===== config.mk =====
export PLATFORM = ihp-sg13g2
export DESIGN_NAME = hangman_round_ctrl
export DESIGN_NICKNAME = d
export VERILOG_FILES = /design/src/rtl/hangman_round_ctrl.sv
export SDC_FILE = /design/constraint.sdc
export NUM_CORES = 1
export LEC_CHECK = 0
export ABC_CLOCK_PERIOD_IN_PS = 2750
export BUFFER_PORTS_ARGS = -buffer_cell sg13g2_buf_4
export CORE_UTILIZATION = 35
export CTS_CLUSTER_SIZE = 6
export DETAILED_ROUTE_END_ITERATION = 8
export HOLD_SLACK_MARGIN = 0.05
export MAX_ROUTING_LAYER = Metal4
export SLEW_MARGIN = 20
export SYNTH_ARGS = -nofsm -noshare
export SYNTH_HDL_FRONTEND = slang
export SYNTH_SLANG_ARGS = --single-unit

===== constraint.sdc =====
create_clock -name clk -period 2.75 [get_ports clk]
set_clock_uncertainty 0.2 [all_clocks]
set_input_delay 0.825 -clock clk [delete_from_list [all_inputs] [get_ports clk]]
set_output_delay 0.825 -clock clk [all_outputs]
set_load 0.03 [all_outputs]

===== src/rtl/hangman_round_ctrl.sv =====
// Hangman round controller: tracks guessed letters, lives and round outcome
// for one word at a time, and keeps a saturating tally of rounds won.
// Every update happens on the rising clock edge. The per-guess result pulses
// are registered, so they appear the cycle after the guess is presented.
module hangman_round_ctrl #(
   parameter int ALPHA    = 26,
   parameter int LETTER_W = 5,
   parameter int LIVES    = 4,
   parameter int LIVES_W  = 3,
   parameter int SCORE_W  = 4
) (
   input  logic                clk,
   input  logic                reset_n,
   input  logic                start,
   input  logic [ALPHA-1:0]    word_mask,
   input  logic                guess_valid,
   input  logic [LETTER_W-1:0] guess_letter,
   output logic                guess_ready,
   output logic [ALPHA-1:0]    revealed,
   output logic [ALPHA-1:0]    guessed,
   output logic [LIVES_W-1:0]  lives_left,
   output logic [1:0]          state,
   output logic                hit,
   output logic                miss,
   output logic                dup,
   output logic                bad,
   output logic [SCORE_W-1:0]  wins
);

   typedef enum logic [1:0] {
      IDLE = 2'd0,
      PLAY = 2'd1,
      WIN  = 2'd2,
      LOSE = 2'd3
   } state_t;

   localparam logic [LETTER_W:0]  ALPHA_CODE = (LETTER_W+1)'(ALPHA);
   localparam logic [LIVES_W-1:0] LIVES_INIT = LIVES_W'(LIVES);

   state_t               r_state;
   logic [ALPHA-1:0]     r_mask;
   logic [ALPHA-1:0]     r_guessed;
   logic [LIVES_W-1:0]   r_lives;
   logic [SCORE_W-1:0]   r_wins;
   logic                 r_hit;
   logic                 r_miss;
   logic                 r_dup;
   logic                 r_bad;

   state_t               w_stateNext;
   logic [ALPHA-1:0]     w_maskNext;
   logic [ALPHA-1:0]     w_guessedNext;
   logic [LIVES_W-1:0]   w_livesNext;
   logic [SCORE_W-1:0]   w_winsNext;
   logic                 w_hitNext;
   logic                 w_missNext;
   logic                 w_dupNext;
   logic                 w_badNext;

   logic [ALPHA-1:0]     w_letterBit;
   logic                 w_letterOk;
   logic [ALPHA-1:0]     w_guessedHit;
   logic [SCORE_W-1:0]   w_winsInc;

   // One-hot of the guessed letter; shifting past the top leaves it all-zero,
   // and out-of-range codes are caught by w_letterOk before it is used.
   assign w_letterBit  = ALPHA'(1) << guess_letter;
   assign w_letterOk   = ({1'b0, guess_letter} < ALPHA_CODE);
   assign w_guessedHit = r_guessed | w_letterBit;
   assign w_winsInc    = (&r_wins) ? r_wins : r_wins + SCORE_W'(1);

   // Next-state and next-register values; everything holds unless changed.
   always_comb begin
      w_stateNext   = r_state;
      w_maskNext    = r_mask;
      w_guessedNext = r_guessed;
      w_livesNext   = r_lives;
      w_winsNext    = r_wins;
      w_hitNext     = 1'b0;
      w_missNext    = 1'b0;
      w_dupNext     = 1'b0;
      w_badNext     = 1'b0;

      if (start) begin
         // A new round always wins over a guess arriving in the same cycle.
         w_maskNext    = word_mask;
         w_guessedNext = '0;
         w_livesNext   = LIVES_INIT;
         w_stateNext   = PLAY;
      end else if (r_state == PLAY) begin
         if (r_mask == '0) begin
            // The empty word is solved immediately. Any guess that arrives in
            // this cycle is dropped so that the round ends cleanly.
            w_stateNext = WIN;
            w_winsNext  = w_winsInc;
         end else if (guess_valid) begin
            if (!w_letterOk) begin
               w_badNext = 1'b1;
            end else if ((r_guessed & w_letterBit) != '0) begin
               w_dupNext = 1'b1;
            end else if ((r_mask & w_letterBit) != '0) begin
               w_guessedNext = w_guessedHit;
               w_hitNext     = 1'b1;
               if ((w_guessedHit & r_mask) == r_mask) begin
                  w_stateNext = WIN;
                  w_winsNext  = w_winsInc;
               end
            end else begin
               w_guessedNext = w_guessedHit;
               w_missNext    = 1'b1;
               if (r_lives <= LIVES_W'(1)) begin
                  w_livesNext = '0;
                  w_stateNext = LOSE;
               end else begin
                  w_livesNext = r_lives - LIVES_W'(1);
               end
            end
         end
      end
   end

   // Register bank; reset asserts asynchronously and releases on the clock.
   always_ff @(posedge clk or negedge reset_n) begin
      if (!reset_n) begin
         r_state   <= IDLE;
         r_mask    <= '0;
         r_guessed <= '0;
         r_lives   <= LIVES_INIT;
         r_wins    <= '0;
         r_hit     <= 1'b0;
         r_miss    <= 1'b0;
         r_dup     <= 1'b0;
         r_bad     <= 1'b0;
      end else begin
         r_state   <= w_stateNext;
         r_mask    <= w_maskNext;
         r_guessed <= w_guessedNext;
         r_lives   <= w_livesNext;
         r_wins    <= w_winsNext;
         r_hit     <= w_hitNext;
         r_miss    <= w_missNext;
         r_dup     <= w_dupNext;
         r_bad     <= w_badNext;
      end
   end

   assign guess_ready = (r_state == PLAY);
   assign revealed    = r_guessed & r_mask;
   assign guessed     = r_guessed;
   assign lives_left  = r_lives;
   assign state       = r_state;
   assign hit         = r_hit;
   assign miss        = r_miss;
   assign dup         = r_dup;
   assign bad         = r_bad;
   assign wins        = r_wins;

endmodule


==> results_tabular.tex, run 1 <==
\begin{tabular}{lr}
\hline
Metric & Value \\
\hline
\multicolumn{2}{l}{\textbf{Logic synthesis}} \\
Number of distinct library cells after synthesis & 34 \\
Share of the synthesized area in the top cell type & 44.7\% \\
Leading post-synthesis cells by cell area & dfrbpq\_1 45\%, mux2\_1 7.6\%, a21oi\_1 5.0\% \\
Sequential-to-total area share from yosys stat & 44.7\% \\
Cell type contributing the most total cell area after synthesis & dfrbpq\_1 \\
Mean Syn Cell Area & 15.8 sq um \\
Synthesized netlist net count & 486 \\
Register bit total from synthesis & 65 \\
Post-synthesis instance total & 451 \\
Synthesized area & 7130 sq um \\
Ys Warns & 1 \\
\multicolumn{2}{l}{\textbf{Floorplanning}} \\
Floorplan core area & 19,900 sq um \\
Inserted tap cell count & 0 \\
Die span in y & 178 um \\
Site row count & 37 \\
Number of top-level pins & 101 \\
Die X & 178 um \\
Full die area & 31,600 sq um \\
Initial core utilization & 35.9\% \\
\multicolumn{2}{l}{\textbf{Clocking}} \\
Post-cts hold buffer count & 0 \\
TritonCTS buffer count & 17 \\
Clock Root Buffer & buf\_8 \\
Clock latency at the later pin of the worst-skew pair & 0.30 ns \\
Clock transition at the register clock pins on the worst setup and hold paths after CTS & 0.03 ns \\
Count of buffers added by post-CTS timing repair for setup & 0 \\
\# H-tree levels & 4 \\
Maximum clock insertion buffer count & 2 \\
Number of clock sinks & 65 \\
Resized Gates After CTS & 0 \\
TritonCTS clock tree & done \\
\multicolumn{2}{l}{\textbf{Finish}} \\
Commonest non-fill, non-tap cell in the layout & buf\_4 \\
Ant diodes & 0 \\
Final standard cell utilization of the core & 47.6\% \\
Number of nets in the finished design & 630 \\
Final design area excluding fillers & 9460 sq um \\
Fill cell count & 1,201 \\
Fraction of layout instances using a drive strength above 1 & 22.0\% \\
Number of standard cells in the layout, taps in and fillers out & 608 \\
Layout-stage area growth over the synthesis result & 32.6\% \\
Most frequent cells in the layout & 100 x buf\_4, 65 x dfrbpq\_1, 47 x buf\_1 \\
\multicolumn{2}{l}{\textbf{Routing}} \\
Metal4 Wirelength & 740 um \\
Routed wirelength normalized by instance count & 31.2 um \\
Overall routed net length & 19,000 um \\
Drc violations & 0 \\
Top routing layer in use & Metal4 \\
Detailed router's first-iteration violation count & 182 \\
Antenna viol nets, final & 0 \\
Ratio of routed vias to standard cells & 6.28 \\
Number of iterations in the first detailed-routing pass & 4 \\
Sum of routed wire segments on Metal2 & 9290 um \\
Number of vias after detailed routing & 3,818 \\
Metal3 wirelength from detailed routing & 8960 um \\
\multicolumn{2}{l}{\textbf{Global routing}} \\
Largest net degree at the start of global routing & 17 \\
All-Layer GR Usage & 11.6\% \\
Vias in the first global route & 4,234 \\
Number of antenna violations at the first check in global routing & 0 \\
GRT overflow & 0 \\
Wire length of the first global-routing pass & 29,300 um \\
\multicolumn{2}{l}{\textbf{Timing}} \\
Hold slack final & 0.0898 ns \\
Highest Clock Rate & 425 MHz \\
Slew Limit Headroom & 87.0\% \\
Hold Fails Final Rpt & 0 \\
RSZ-0062 raised after global routing & no \\
Pins over their fanout limit & 1 \\
Portion of the clock cycle consumed by the worst path in the final layout & 85.6\% \\
Worst-case setup margin in the final layout & 0.397 ns \\
Pin slew with the least headroom to its limit & 0.325 ns \\
Minimum period implied by the final worst setup slack & 2.35 ns \\
Setup TNS & 0 ns \\
Final-report setup violation count & 0 \\
Final count of pins violating max slew & 0 \\
\multicolumn{2}{l}{\textbf{Critical path}} \\
Largest fanout on the critical path & 8 \\
WS Path Type & in -> reg \\
Arrival time of the worst setup path & 2.33 ns \\
Endpoint class of the critical path & flop \\
Worst Path Required & 2.73 ns \\
Launching element type of the critical path & primary input \\
\multicolumn{2}{l}{\textbf{Power}} \\
Leakage power total & 714 nW \\
Pwr per Cell Area & 305 nW/um\^{}2 \\
Total power after layout & 2.89 mW \\
Max rail drop VDD & 0.00270 V \\
\multicolumn{2}{l}{\textbf{Placement}} \\
Worst slack, placed & 0.113 ns \\
DPL Wire Length & 15,400 um \\
Instance area after placement & 8630 sq um \\
Placer congestion estimate & 0.653 \\
Buffers on Ports & 100 \\
Number of cells in the design after placement & 576 \\
\multicolumn{2}{l}{\textbf{Min path}} \\
Hold/Removal Path Class & reg -> reg \\
\multicolumn{2}{l}{\textbf{Run}} \\
Max-cap violations & 0 \\
\multicolumn{2}{l}{\textbf{Outcome}} \\
Violated checks & fanout limit \\
Status & finished, violations left \\
\hline
\end{tabular}
## routing by layer
layer / vias up / GRT usage (%)
Metal5: - / -
Metal2: 1784 / 19.7
Metal1: 1937 / -
Metal3: 97 / 14.0
Metal4: 0 / 0.387
## report_power, final
group          total [mW]  switching, mW  internal, mW
registers            1.37         0.0446          1.33
clock network        1.25          0.363         0.886
logic               0.263          0.142         0.121
## final cells by class
cell class,count,area [sq um],area share (%)
multi-input cells,342,3510,37.1
flip-flops and latches,65,3180,33.7
repair buffers,152,1840,19.4
clock buffers,17,749,7.92
inverters,17,94.3,0.998
clock inverters,15,81.6,0.863
## kinds of logic after synthesis
family / after synthesis / share of synthesized area, %
and+or+nand+nor: 217 / 28.2
muxes: 30 / 7.63
AOI/OAI and AO/OA: 92 / 12.8
xor gates and xnor gates: 3 / 0.611
buffers and inverters: 44 / 6.13
DFF: 65 / 44.7
## synth_stat cells
master / count
nor4_1: 13
nand2b_1: 16
nand2_1: 17
and3_1: 7
or4_1: 1
buf_4: 4
buf_1: 10
and4_2: 1
nor2_1: 43
inv_1: 16
a21oi_1: 39
mux2_1: 30
nand3b_1: 7
nor2b_1: 19
buf_2: 8
nand4_1: 16
nand3_1: 19
nor3_1: 6
a221oi_1: 5
xor2_1: 1
or2_1: 6
buf_16: 1
nor3_2: 1
buf_8: 4
a21o_1: 7
nor2b_2: 3
inv_2: 1
and2_1: 35
o21ai_1: 28
dfrbpq_1: 65
and4_1: 1
xnor2_1: 2
a22oi_1: 13
nor2_2: 6
## worst max-delay path: stages
cell and delay, ns:
buf_4 0.08, buf_2 0.13, nor2b_2 0.09, and2_1 0.17, a221oi_1 0.17, and4_2 0.24
nand3_1 0.14, o21ai_1 0.21, nand4_1 0.18, xnor2_1 0.12
## final timing paths
path	endpoint	slack (ns)	cells past startpoint	start
worst max register to register	wins[0]$_DFFE_PN0P_	0.95	7	r_mask[9]$_DFFE_PN0P_
min in group asynchronous	r_mask[6]$_DFFE_PN0P_	0.53	1	reset_n
worst min-delay path	wins[1]$_DFFE_PN0P_	0.09	1	wins[1]$_DFFE_PN0P_
max in group asynchronous	r_mask[14]$_DFFE_PN0P_	1.34	3	reset_n
worst max-delay path	wins[1]$_DFFE_PN0P_	0.40	10	guess_letter[2]
worst min register to register	wins[1]$_DFFE_PN0P_	0.09	1	wins[1]$_DFFE_PN0P_
## flip-flops by register name, summed over array words and instances, names as in the netlist
name,flops
guessed,26
r_mask,26
wins,4
lives_left,3
state,2
bad,1
dup,1
hit,1
miss,1
Note: power is estimated with default switching activity, not from simulation.
==> inputs of run 2 (changes only) <==
SETUP_SLACK_MARGIN = 0.5   (was default)
==> run 2 against run 1 <==
Effect of this change:
- the run still ends with fanout limit unresolved
- clock power is essentially flat
- final area up 5.3%
- utilization up 2.5 points
- hold slack improved by 0.0018 ns
- maximum frequency rose by 4.7%
- sequential power barely moved
- total power is 1.1% higher
- final cell count increased by 3.1%
- sequential share of layout area is 1.7 points lower
- via count rose by 6.1%
- critical path depth grew 1
==> results_tabular.tex, run 2 (synthesis results as in run 1) <==
\begin{tabular}{lr}
\hline
Metric & Value \\
\hline
\multicolumn{2}{l}{\textbf{Clocking}} \\
\# H-tree levels & 4 (unchanged) \\
TritonCTS clock tree & done (unchanged) \\
Clock Root Buffer & buf\_8 (unchanged) \\
Maximum clock insertion buffer count & 2 (unchanged) \\
Post-cts hold buffer count & 0 (unchanged) \\
Number of clock sinks & 65 (unchanged) \\
Clock transition at the register clock pins on the worst setup and hold paths after CTS & 0.03 ns (about the same) \\
TritonCTS buffer count & 17 (unchanged) \\
Clock latency at the later pin of the worst-skew pair & 0.30 ns (about the same) \\
\multicolumn{2}{l}{\textbf{Power}} \\
Total power after layout & 2.92 mW (was 2.89 mW) \\
Max rail drop VDD & 0.00370 V (was 0.00270 V) \\
Share of power burned in the clock network & 42.7\% (was 43.3\%) \\
Switching power total & 0.556 mW (was 0.550 mW) \\
Relative contribution of sequential cells to total power & 47.1\% (was 47.6\%) \\
Combinational share of power & 10.2\% (was 9.1\%) \\
Leakage power total & 698 nW (was 714 nW) \\
Pwr per Cell Area & 293 nW/um\^{}2 (was 305 nW/um\^{}2) \\
Net switching fraction of the power & 19.1\% (about the same) \\
Design internal power & 2.36 mW (was 2.33 mW) \\
\multicolumn{2}{l}{\textbf{Timing}} \\
Minimum period implied by the final worst setup slack & 2.25 ns (was 2.35 ns) \\
Portion of the clock cycle consumed by the worst path in the final layout & 81.7\% (was 85.6\%) \\
RSZ-0062 raised after global routing & no (unchanged) \\
Setup TNS & 0 ns (unchanged) \\
Pins over their fanout limit & 1 (unchanged) \\
Highest Clock Rate & 445 MHz (was 425 MHz) \\
Slew Limit Headroom & 90.2\% (was 87.0\%) \\
Hold Fails Final Rpt & 0 (unchanged) \\
Final-report setup violation count & 0 (unchanged) \\
Final count of pins violating max slew & 0 (unchanged) \\
Pin slew with the least headroom to its limit & 0.245 ns (was 0.325 ns) \\
\multicolumn{2}{l}{\textbf{Critical path}} \\
End of the worst register-to-register path & wins[2]\$\_DFFE\_PN0P\_ (was wins[0]\$\_DFFE\_PN0P\_) \\
R2r setup slk & 0.88 ns (was 0.95 ns) \\
Launching element type of the critical path & primary input (unchanged) \\
Critical Path End & wins[2]\$\_DFFE\_PN0P\_ (was wins[1]\$\_DFFE\_PN0P\_) \\
Arrival time of the worst setup path & 2.22 ns (was 2.33 ns) \\
Launch point of the worst path & guess\_letter[3] (was guess\_letter[2]) \\
Reg2reg path depth & 7 (unchanged) \\
Largest fanout on the critical path & 7 (was 8) \\
Worst Path Required & 2.72 ns (was 2.73 ns) \\
Worst reg2reg startpoint & r\_mask[9]\$\_DFFE\_PN0P\_ (unchanged) \\
Endpoint class of the critical path & flop (unchanged) \\
WS Path Type & in -> reg (unchanged) \\
\multicolumn{2}{l}{\textbf{Placement}} \\
Number of cells in the design after placement & 573 (was 576) \\
Instance area after placement & 8600 sq um (was 8630 sq um) \\
Placer congestion estimate & 0.665 (was 0.653) \\
Buffers on Ports & 100 (unchanged) \\
DPL Wire Length & 15,200 um (was 15,400 um) \\
\multicolumn{2}{l}{\textbf{Finish}} \\
Fraction of layout instances using a drive strength above 1 & 25.8\% (was 22.0\%) \\
Commonest non-fill, non-tap cell in the layout & buf\_4 (unchanged) \\
Number of nets in the finished design & 649 (was 630) \\
Layout-stage area growth over the synthesis result & 39.7\% (was 32.6\%) \\
Number of standard cells in the layout, taps in and fillers out & 627 (was 608) \\
Final design area excluding fillers & 9960 sq um (was 9460 sq um) \\
Ant diodes & 0 (unchanged) \\
Most frequent cells in the layout & 97 x buf\_4, 65 x dfrbpq\_1, 50 x buf\_1 (was 100 x buf\_4, 65 x dfrbpq\_1, 47 x buf\_1) \\
Final standard cell utilization of the core & 50.1\% (was 47.6\%) \\
\multicolumn{2}{l}{\textbf{Routing}} \\
Number of iterations in the first detailed-routing pass & 4 (unchanged) \\
Number of vias after detailed routing & 4,050 (was 3,818) \\
Detailed router's first-iteration violation count & 347 (was 182) \\
Metal3 wirelength from detailed routing & 9170 um (was 8960 um) \\
Drc violations & 0 (unchanged) \\
Overall routed net length & 19,500 um (was 19,000 um) \\
Metal4 Wirelength & 1110 um (was 740 um) \\
Antenna viol nets, final & 0 (unchanged) \\
Sum of routed wire segments on Metal2 & 9250 um (was 9290 um) \\
Routed wirelength normalized by instance count & 31.1 um (was 31.2 um) \\
Ratio of routed vias to standard cells & 6.46 (was 6.28) \\
\multicolumn{2}{l}{\textbf{Min path}} \\
Hold/Removal Path Class & reg -> reg (unchanged) \\
\multicolumn{2}{l}{\textbf{Outcome}} \\
Status & finished, violations left (unchanged) \\
Violated checks & fanout limit (unchanged) \\
\multicolumn{2}{l}{\textbf{Floorplanning}} \\
Die X & 178 um (unchanged) \\
Initial core utilization & 35.9\% (unchanged) \\
Number of top-level pins & 101 (unchanged) \\
Site row count & 37 (unchanged) \\
Inserted tap cell count & 0 (unchanged) \\
Die span in y & 178 um (unchanged) \\
Full die area & 31,600 sq um (unchanged) \\
Floorplan core area & 19,900 sq um (unchanged) \\
\multicolumn{2}{l}{\textbf{Global routing}} \\
All-Layer GR Usage & 11.4\% (was 11.6\%) \\
Wire length of the first global-routing pass & 28,900 um (was 29,300 um) \\
Number of antenna violations at the first check in global routing & 0 (unchanged) \\
GRT overflow & 0 (unchanged) \\
Vias in the first global route & 4,161 (was 4,234) \\
Largest net degree at the start of global routing & 17 (unchanged) \\
\multicolumn{2}{l}{\textbf{Run}} \\
Max-cap violations & 0 (unchanged) \\
\hline
\end{tabular}
==> run 2: cell count changes in the layout (fill, tap and decap cells not counted), moves of 3 or more <==
cell    change
buf_1       +3
buf_16      +3
buf_2       +3
buf_4       -3
buf_8      +13
==> run 2: routing by layer <==
metal,part of all wire (%),track usage (%)
Metal2,47,19.2
Metal3,47,14.1
Metal4,5.7,0.229
Metal5,0,-
==> run 2: how the worst min path moves through the flow <==
| stage | depth (start not counted) | to | startpoint |
|---|---|---|---|
| after floorplan | 2 | lives_left[2]$_DFFE_PN1P_ | lives_left[2]$_DFFE_PN1P_ |
| after global placement | 1 | wins[1]$_DFFE_PN0P_ | wins[1]$_DFFE_PN0P_ |
| after detailed placement | 1 | wins[1]$_DFFE_PN0P_ | wins[1]$_DFFE_PN0P_ |
| after CTS | 1 | wins[1]$_DFFE_PN0P_ | wins[1]$_DFFE_PN0P_ |
| after global routing | 1 | wins[2]$_DFFE_PN0P_ | wins[2]$_DFFE_PN0P_ |
| final | 1 | wins[2]$_DFFE_PN0P_ | wins[2]$_DFFE_PN0P_ |
==> run 2: power by group through the flow <==
stage / clock network, mW / logic, mW / registers [mW]
6_report: 1.25 / 0.298 / 1.37
5_1_grt: 1.31 / 0.320 / 1.38
4_1_cts: 1.26 / 0.263 / 1.37
3_5_place_dp: 0 / 0.260 / 1.38
3_3_place_gp: 0 / 0.257 / 1.38
2_1_floorplan: 0 / 0.156 / 1.37
==> run 2: worst max-delay path, stage by stage <==
cell and delay, ns:
buf_8 0.07, buf_8 0.08, nand3b_1 0.18, buf_1 0.12, buf_1 0.07, o21ai_1 0.10
nand4_1 0.16, nor4_2 0.12, and3_2 0.21, nand4_1 0.15, xnor2_1 0.13
==> run 2: stage by stage <==
stage | setup WS (ns) | hold slack [ns]
after detailed placement | 0.152 | 0.0917
final | 0.502 | 0.0917
after floorplan | 0.462 | 0.0824
after global routing | 0.444 | 0.108
after CTS | 0.492 | 0.101
after global placement | 0.155 | 0.0958
==> run 2: layout make-up <==
cell class / count / area [sq um]
clock inverter: 15 / 81.6
clock buffer: 17 / 749
fill: 1154 / 9910
inverter: 17 / 94.3
multi-input combinational: 342 / 3560
sequential: 65 / 3180
timing repair buffer: 171 / 2290
==> run 2: what timing repair did <==
| action | in CTS | in global routing |
|---|---|---|
| resized for setup | 5 | 46 |
| setup endpoints to repair | 24 | 34 |
| setup buffers | 3 | 19 |
| pin swaps | 6 | 24 |
| endpoints found under the hold margin | 0 | 0 |
==> inputs of run 3 (changes only) <==
ABC_CLOCK_PERIOD_IN_PS = 1900   (was 2750)
clock period = 1.9 ns   (was 2.75 ns; I/O delays follow)
==> run 3 against run 2 <==
Effect of this change:
- the run ends with fanout limit, setup timing unresolved
- register-to-register slack got worse by 0.77 ns
- clock power increased by 45%
- final area increased by 25%
- final cell count increased by 21%
- total power increased by 52%
- combinational power increased by 110%
- global-route usage increased by 1.5 points
- highest routed layer unchanged
- worst setup slack got worse by 0.68 ns
- critical path type unchanged
- non-clock buffer count increased by 130
- largest cell class is now non-clock buffers
- utilization increased by 13 points
==> results_tabular.tex, run 3 (synthesis results as in run 1) <==
\begin{tabular}{lr}
\hline
Metric & Value \\
\hline
\multicolumn{2}{l}{\textbf{Outcome}} \\
Status & finished, violations left (unchanged) \\
Violated checks & fanout limit, setup timing (was fanout limit) \\
\multicolumn{2}{l}{\textbf{Global routing}} \\
Metal2 track demand over resource & 23.3\% (was 19.2\%) \\
Wire length of the first global-routing pass & 33,100 um (was 28,900 um) \\
Number of antenna violations at the first check in global routing & 0 (unchanged) \\
Vias in the first global route & 4,677 (was 4,161) \\
Metal4 usage in global routing & 0.272\% (was 0.229\%) \\
Routing layer with the top usage in global route & Metal2 (unchanged) \\
All-Layer GR Usage & 12.9\% (was 11.4\%) \\
Metal3 routing resource usage after global routing & 14.6\% (was 14.1\%) \\
Largest net degree at the start of global routing & 17 (unchanged) \\
GRT overflow & 0 (unchanged) \\
\multicolumn{2}{l}{\textbf{Critical path}} \\
Cell repeated most along the worst path & nor3\_2 \\
R2r setup slk & 0.11 ns (was 0.88 ns) \\
Launching element type of the critical path & primary input (unchanged) \\
Endpoint class of the critical path & flop (unchanged) \\
Critical path, cell by cell & buf\_16, buf\_8, nor2b\_2, and2\_2, a221oi\_1, and4\_2, nand4\_1, buf\_4, nor3\_2, buf\_2, nor3\_2, a21o\_1 (was buf\_8, buf\_8, nand3b\_1, buf\_1, buf\_1, o21ai\_1, nand4\_1, nor4\_2, and3\_2, nand4\_1, xnor2\_1) \\
Arrival time of the worst setup path & 2.06 ns (was 2.22 ns) \\
Worst reg2reg startpoint & guessed[9]\$\_DFFE\_PN0P\_ (was r\_mask[9]\$\_DFFE\_PN0P\_) \\
Depth of the critical timing path with buffers and inverters included & 12 (was 11) \\
WS Path Type & in -> reg (unchanged) \\
Buffers and inverters on the worst path & 4 (unchanged) \\
Largest fanout on the critical path & 8 (was 7) \\
Worst Path Required & 1.87 ns (was 2.72 ns) \\
Slowest stage cell, crit path & and4\_2 (was and3\_2) \\
Top cell family by delay on the critical path & simple AND/OR/NAND/NOR gates (unchanged) \\
End of the worst register-to-register path & lives\_left[1]\$\_DFFE\_PN0P\_ (was wins[2]\$\_DFFE\_PN0P\_) \\
Reg2reg path depth & 10 (was 7) \\
Max stage delay on crit path & 0.25 ns (was 0.21 ns) \\
\multicolumn{2}{l}{\textbf{Routing}} \\
Overall routed net length & 22,600 um (was 19,500 um) \\
Antenna viol nets, final & 0 (unchanged) \\
Ratio of routed vias to standard cells & 6.09 (was 6.46) \\
Detailed router's first-iteration violation count & 412 (was 347) \\
Number of vias after detailed routing & 4,612 (was 4,050) \\
Routed wirelength normalized by instance count & 29.9 um (was 31.1 um) \\
Number of iterations in the first detailed-routing pass & 5 (was 4) \\
Drc violations & 0 (unchanged) \\
\multicolumn{2}{l}{\textbf{Timing}} \\
RSZ-0062 raised after global routing & yes (was no) \\
Portion of the clock cycle consumed by the worst path in the final layout & 110\% \\
Final-report setup violation count & 35 (was 0) \\
Hold slack final & 0.0916 ns (was 0.0917 ns) \\
Minimum period implied by the final worst setup slack & 2.08 ns \\
Pins over their fanout limit & 1 (unchanged) \\
Slew Limit Headroom & 90.3\% (was 90.2\%) \\
Setup TNS & -2.60 ns (was 0 ns) \\
Final count of pins violating max slew & 0 (unchanged) \\
Worst-case setup margin in the final layout & -0.182 ns (was 0.502 ns) \\
Highest Clock Rate & 480 MHz \\
Pin slew with the least headroom to its limit & 0.243 ns (was 0.245 ns) \\
Hold Fails Final Rpt & 0 (unchanged) \\
\multicolumn{2}{l}{\textbf{Finish}} \\
Fraction of layout instances using a drive strength above 1 & 42.7\% (was 25.8\%) \\
Layout-stage area growth over the synthesis result & 75.0\% (was 39.7\%) \\
Final standard cell utilization of the core & 62.8\% (was 50.1\%) \\
Number of nets in the finished design & 779 (was 649) \\
Ant diodes & 0 (unchanged) \\
Most frequent cells in the layout & 129 x buf\_1, 87 x buf\_8, 58 x dfrbpq\_2 (was 97 x buf\_4, 65 x dfrbpq\_1, 50 x buf\_1) \\
Commonest non-fill, non-tap cell in the layout & buf\_1 (was buf\_4) \\
\multicolumn{2}{l}{\textbf{Floorplanning}} \\
Number of top-level pins & 101 (unchanged) \\
Initial core utilization & 35.9\% (unchanged) \\
Die X & 178 um (unchanged) \\
Site row count & 37 (unchanged) \\
Full die area & 31,600 sq um (unchanged) \\
Die span in y & 178 um (unchanged) \\
Inserted tap cell count & 0 (unchanged) \\
Floorplan core area & 19,900 sq um (unchanged) \\
\multicolumn{2}{l}{\textbf{Power}} \\
Pwr per Cell Area & 355 nW/um\^{}2 (was 293 nW/um\^{}2) \\
Max rail drop VDD & 0.00865 V (was 0.00370 V) \\
Leakage power total & 609 nW (was 698 nW) \\
Total power after layout & 4.43 mW (was 2.92 mW) \\
\multicolumn{2}{l}{\textbf{Clocking}} \\
Maximum clock insertion buffer count & 2 (unchanged) \\
TritonCTS buffer count & 17 (unchanged) \\
\# H-tree levels & 4 (unchanged) \\
Clock latency at the later pin of the worst-skew pair & 0.29 ns (was 0.30 ns) \\
Clock Root Buffer & buf\_8 (unchanged) \\
Number of clock sinks & 65 (unchanged) \\
TritonCTS clock tree & done (unchanged) \\
Clock transition at the register clock pins on the worst setup and hold paths after CTS & 0.03 ns (about the same) \\
\multicolumn{2}{l}{\textbf{Placement}} \\
Buffers on Ports & 100 (unchanged) \\
Worst slack, placed & -0.404 ns (was 0.152 ns) \\
DPL Wire Length & 16,400 um (was 15,200 um) \\
Placer congestion estimate & 0.682 (was 0.665) \\
\multicolumn{2}{l}{\textbf{Run}} \\
Max-cap violations & 0 (unchanged) \\
\multicolumn{2}{l}{\textbf{Min path}} \\
WHS Path Cells & 1 (unchanged) \\
Hold/Removal Path Class & reg -> reg (unchanged) \\
Min-delay src & wins[2]\$\_DFFE\_PN0P\_ (unchanged) \\
Worst-case hold path end point & wins[2]\$\_DFFE\_PN0P\_ (unchanged) \\
\hline
\end{tabular}
## run 3: changes by cell type in the layout (fill, tap and decap cells not counted), sizes merged
cell  before  now
buf      188  318
## run 3: cell type report
class | instances | area, sq um
fill | 990 | 7390
timing repair buffer | 301 | 4450
clock buffer | 17 | 749
inverter | 17 | 98.0
multi-input combinational | 342 | 3810
clock inverter | 15 | 81.6
sequential | 65 | 3290
## run 3: per-layer routing
layer,vias to the layer above,wire length [um]
Metal5,-,0
Metal4,0,1660
Metal3,229,9590
Metal2,2138,11400
Metal1,2245,-
## run 3: how the worst max path moves through the flow
stage                    start                   endpoint  slack (ns)
2_1_floorplan  guess_letter[3]        wins[1]$_DFFE_PN0P_       -0.13
3_3_place_gp   guess_letter[2]        wins[3]$_DFFE_PN0P_       -0.38
3_5_place_dp   guess_letter[3]     guessed[7]$_DFFE_PN0P_       -0.40
4_1_cts        guess_letter[3]    guessed[17]$_DFFE_PN0P_       -0.02
5_1_grt        guess_letter[3]  lives_left[1]$_DFFE_PN0P_       -0.19
6_report       guess_letter[3]  lives_left[1]$_DFFE_PN0P_       -0.18
## run 3: report_power, final
| part | internal, mW | total [mW] | switching, mW |
|---|---|---|---|
| clock | 1.28 | 1.81 | 0.529 |
| sequential | 1.94 | 2.00 | 0.0556 |
| combinational | 0.331 | 0.615 | 0.284 |
| total | 3.56 | 4.43 | 0.868 |
## run 3: through the flow
step,instance area [sq um],instances
floorplan,7150,451
global placement,9350,656
detailed placement,9350,656
CTS,11600,736
global route,12500,757
finish,12500,757
## run 3: repair_timing
item / CTS / global route
setup buffers: 48 / 21
hold buffers: 0 / 0
setup endpoints to repair: 99 / 98
pin swaps: 31 / 42
gates cloned: 0 / 0
resized for setup: 178 / 89
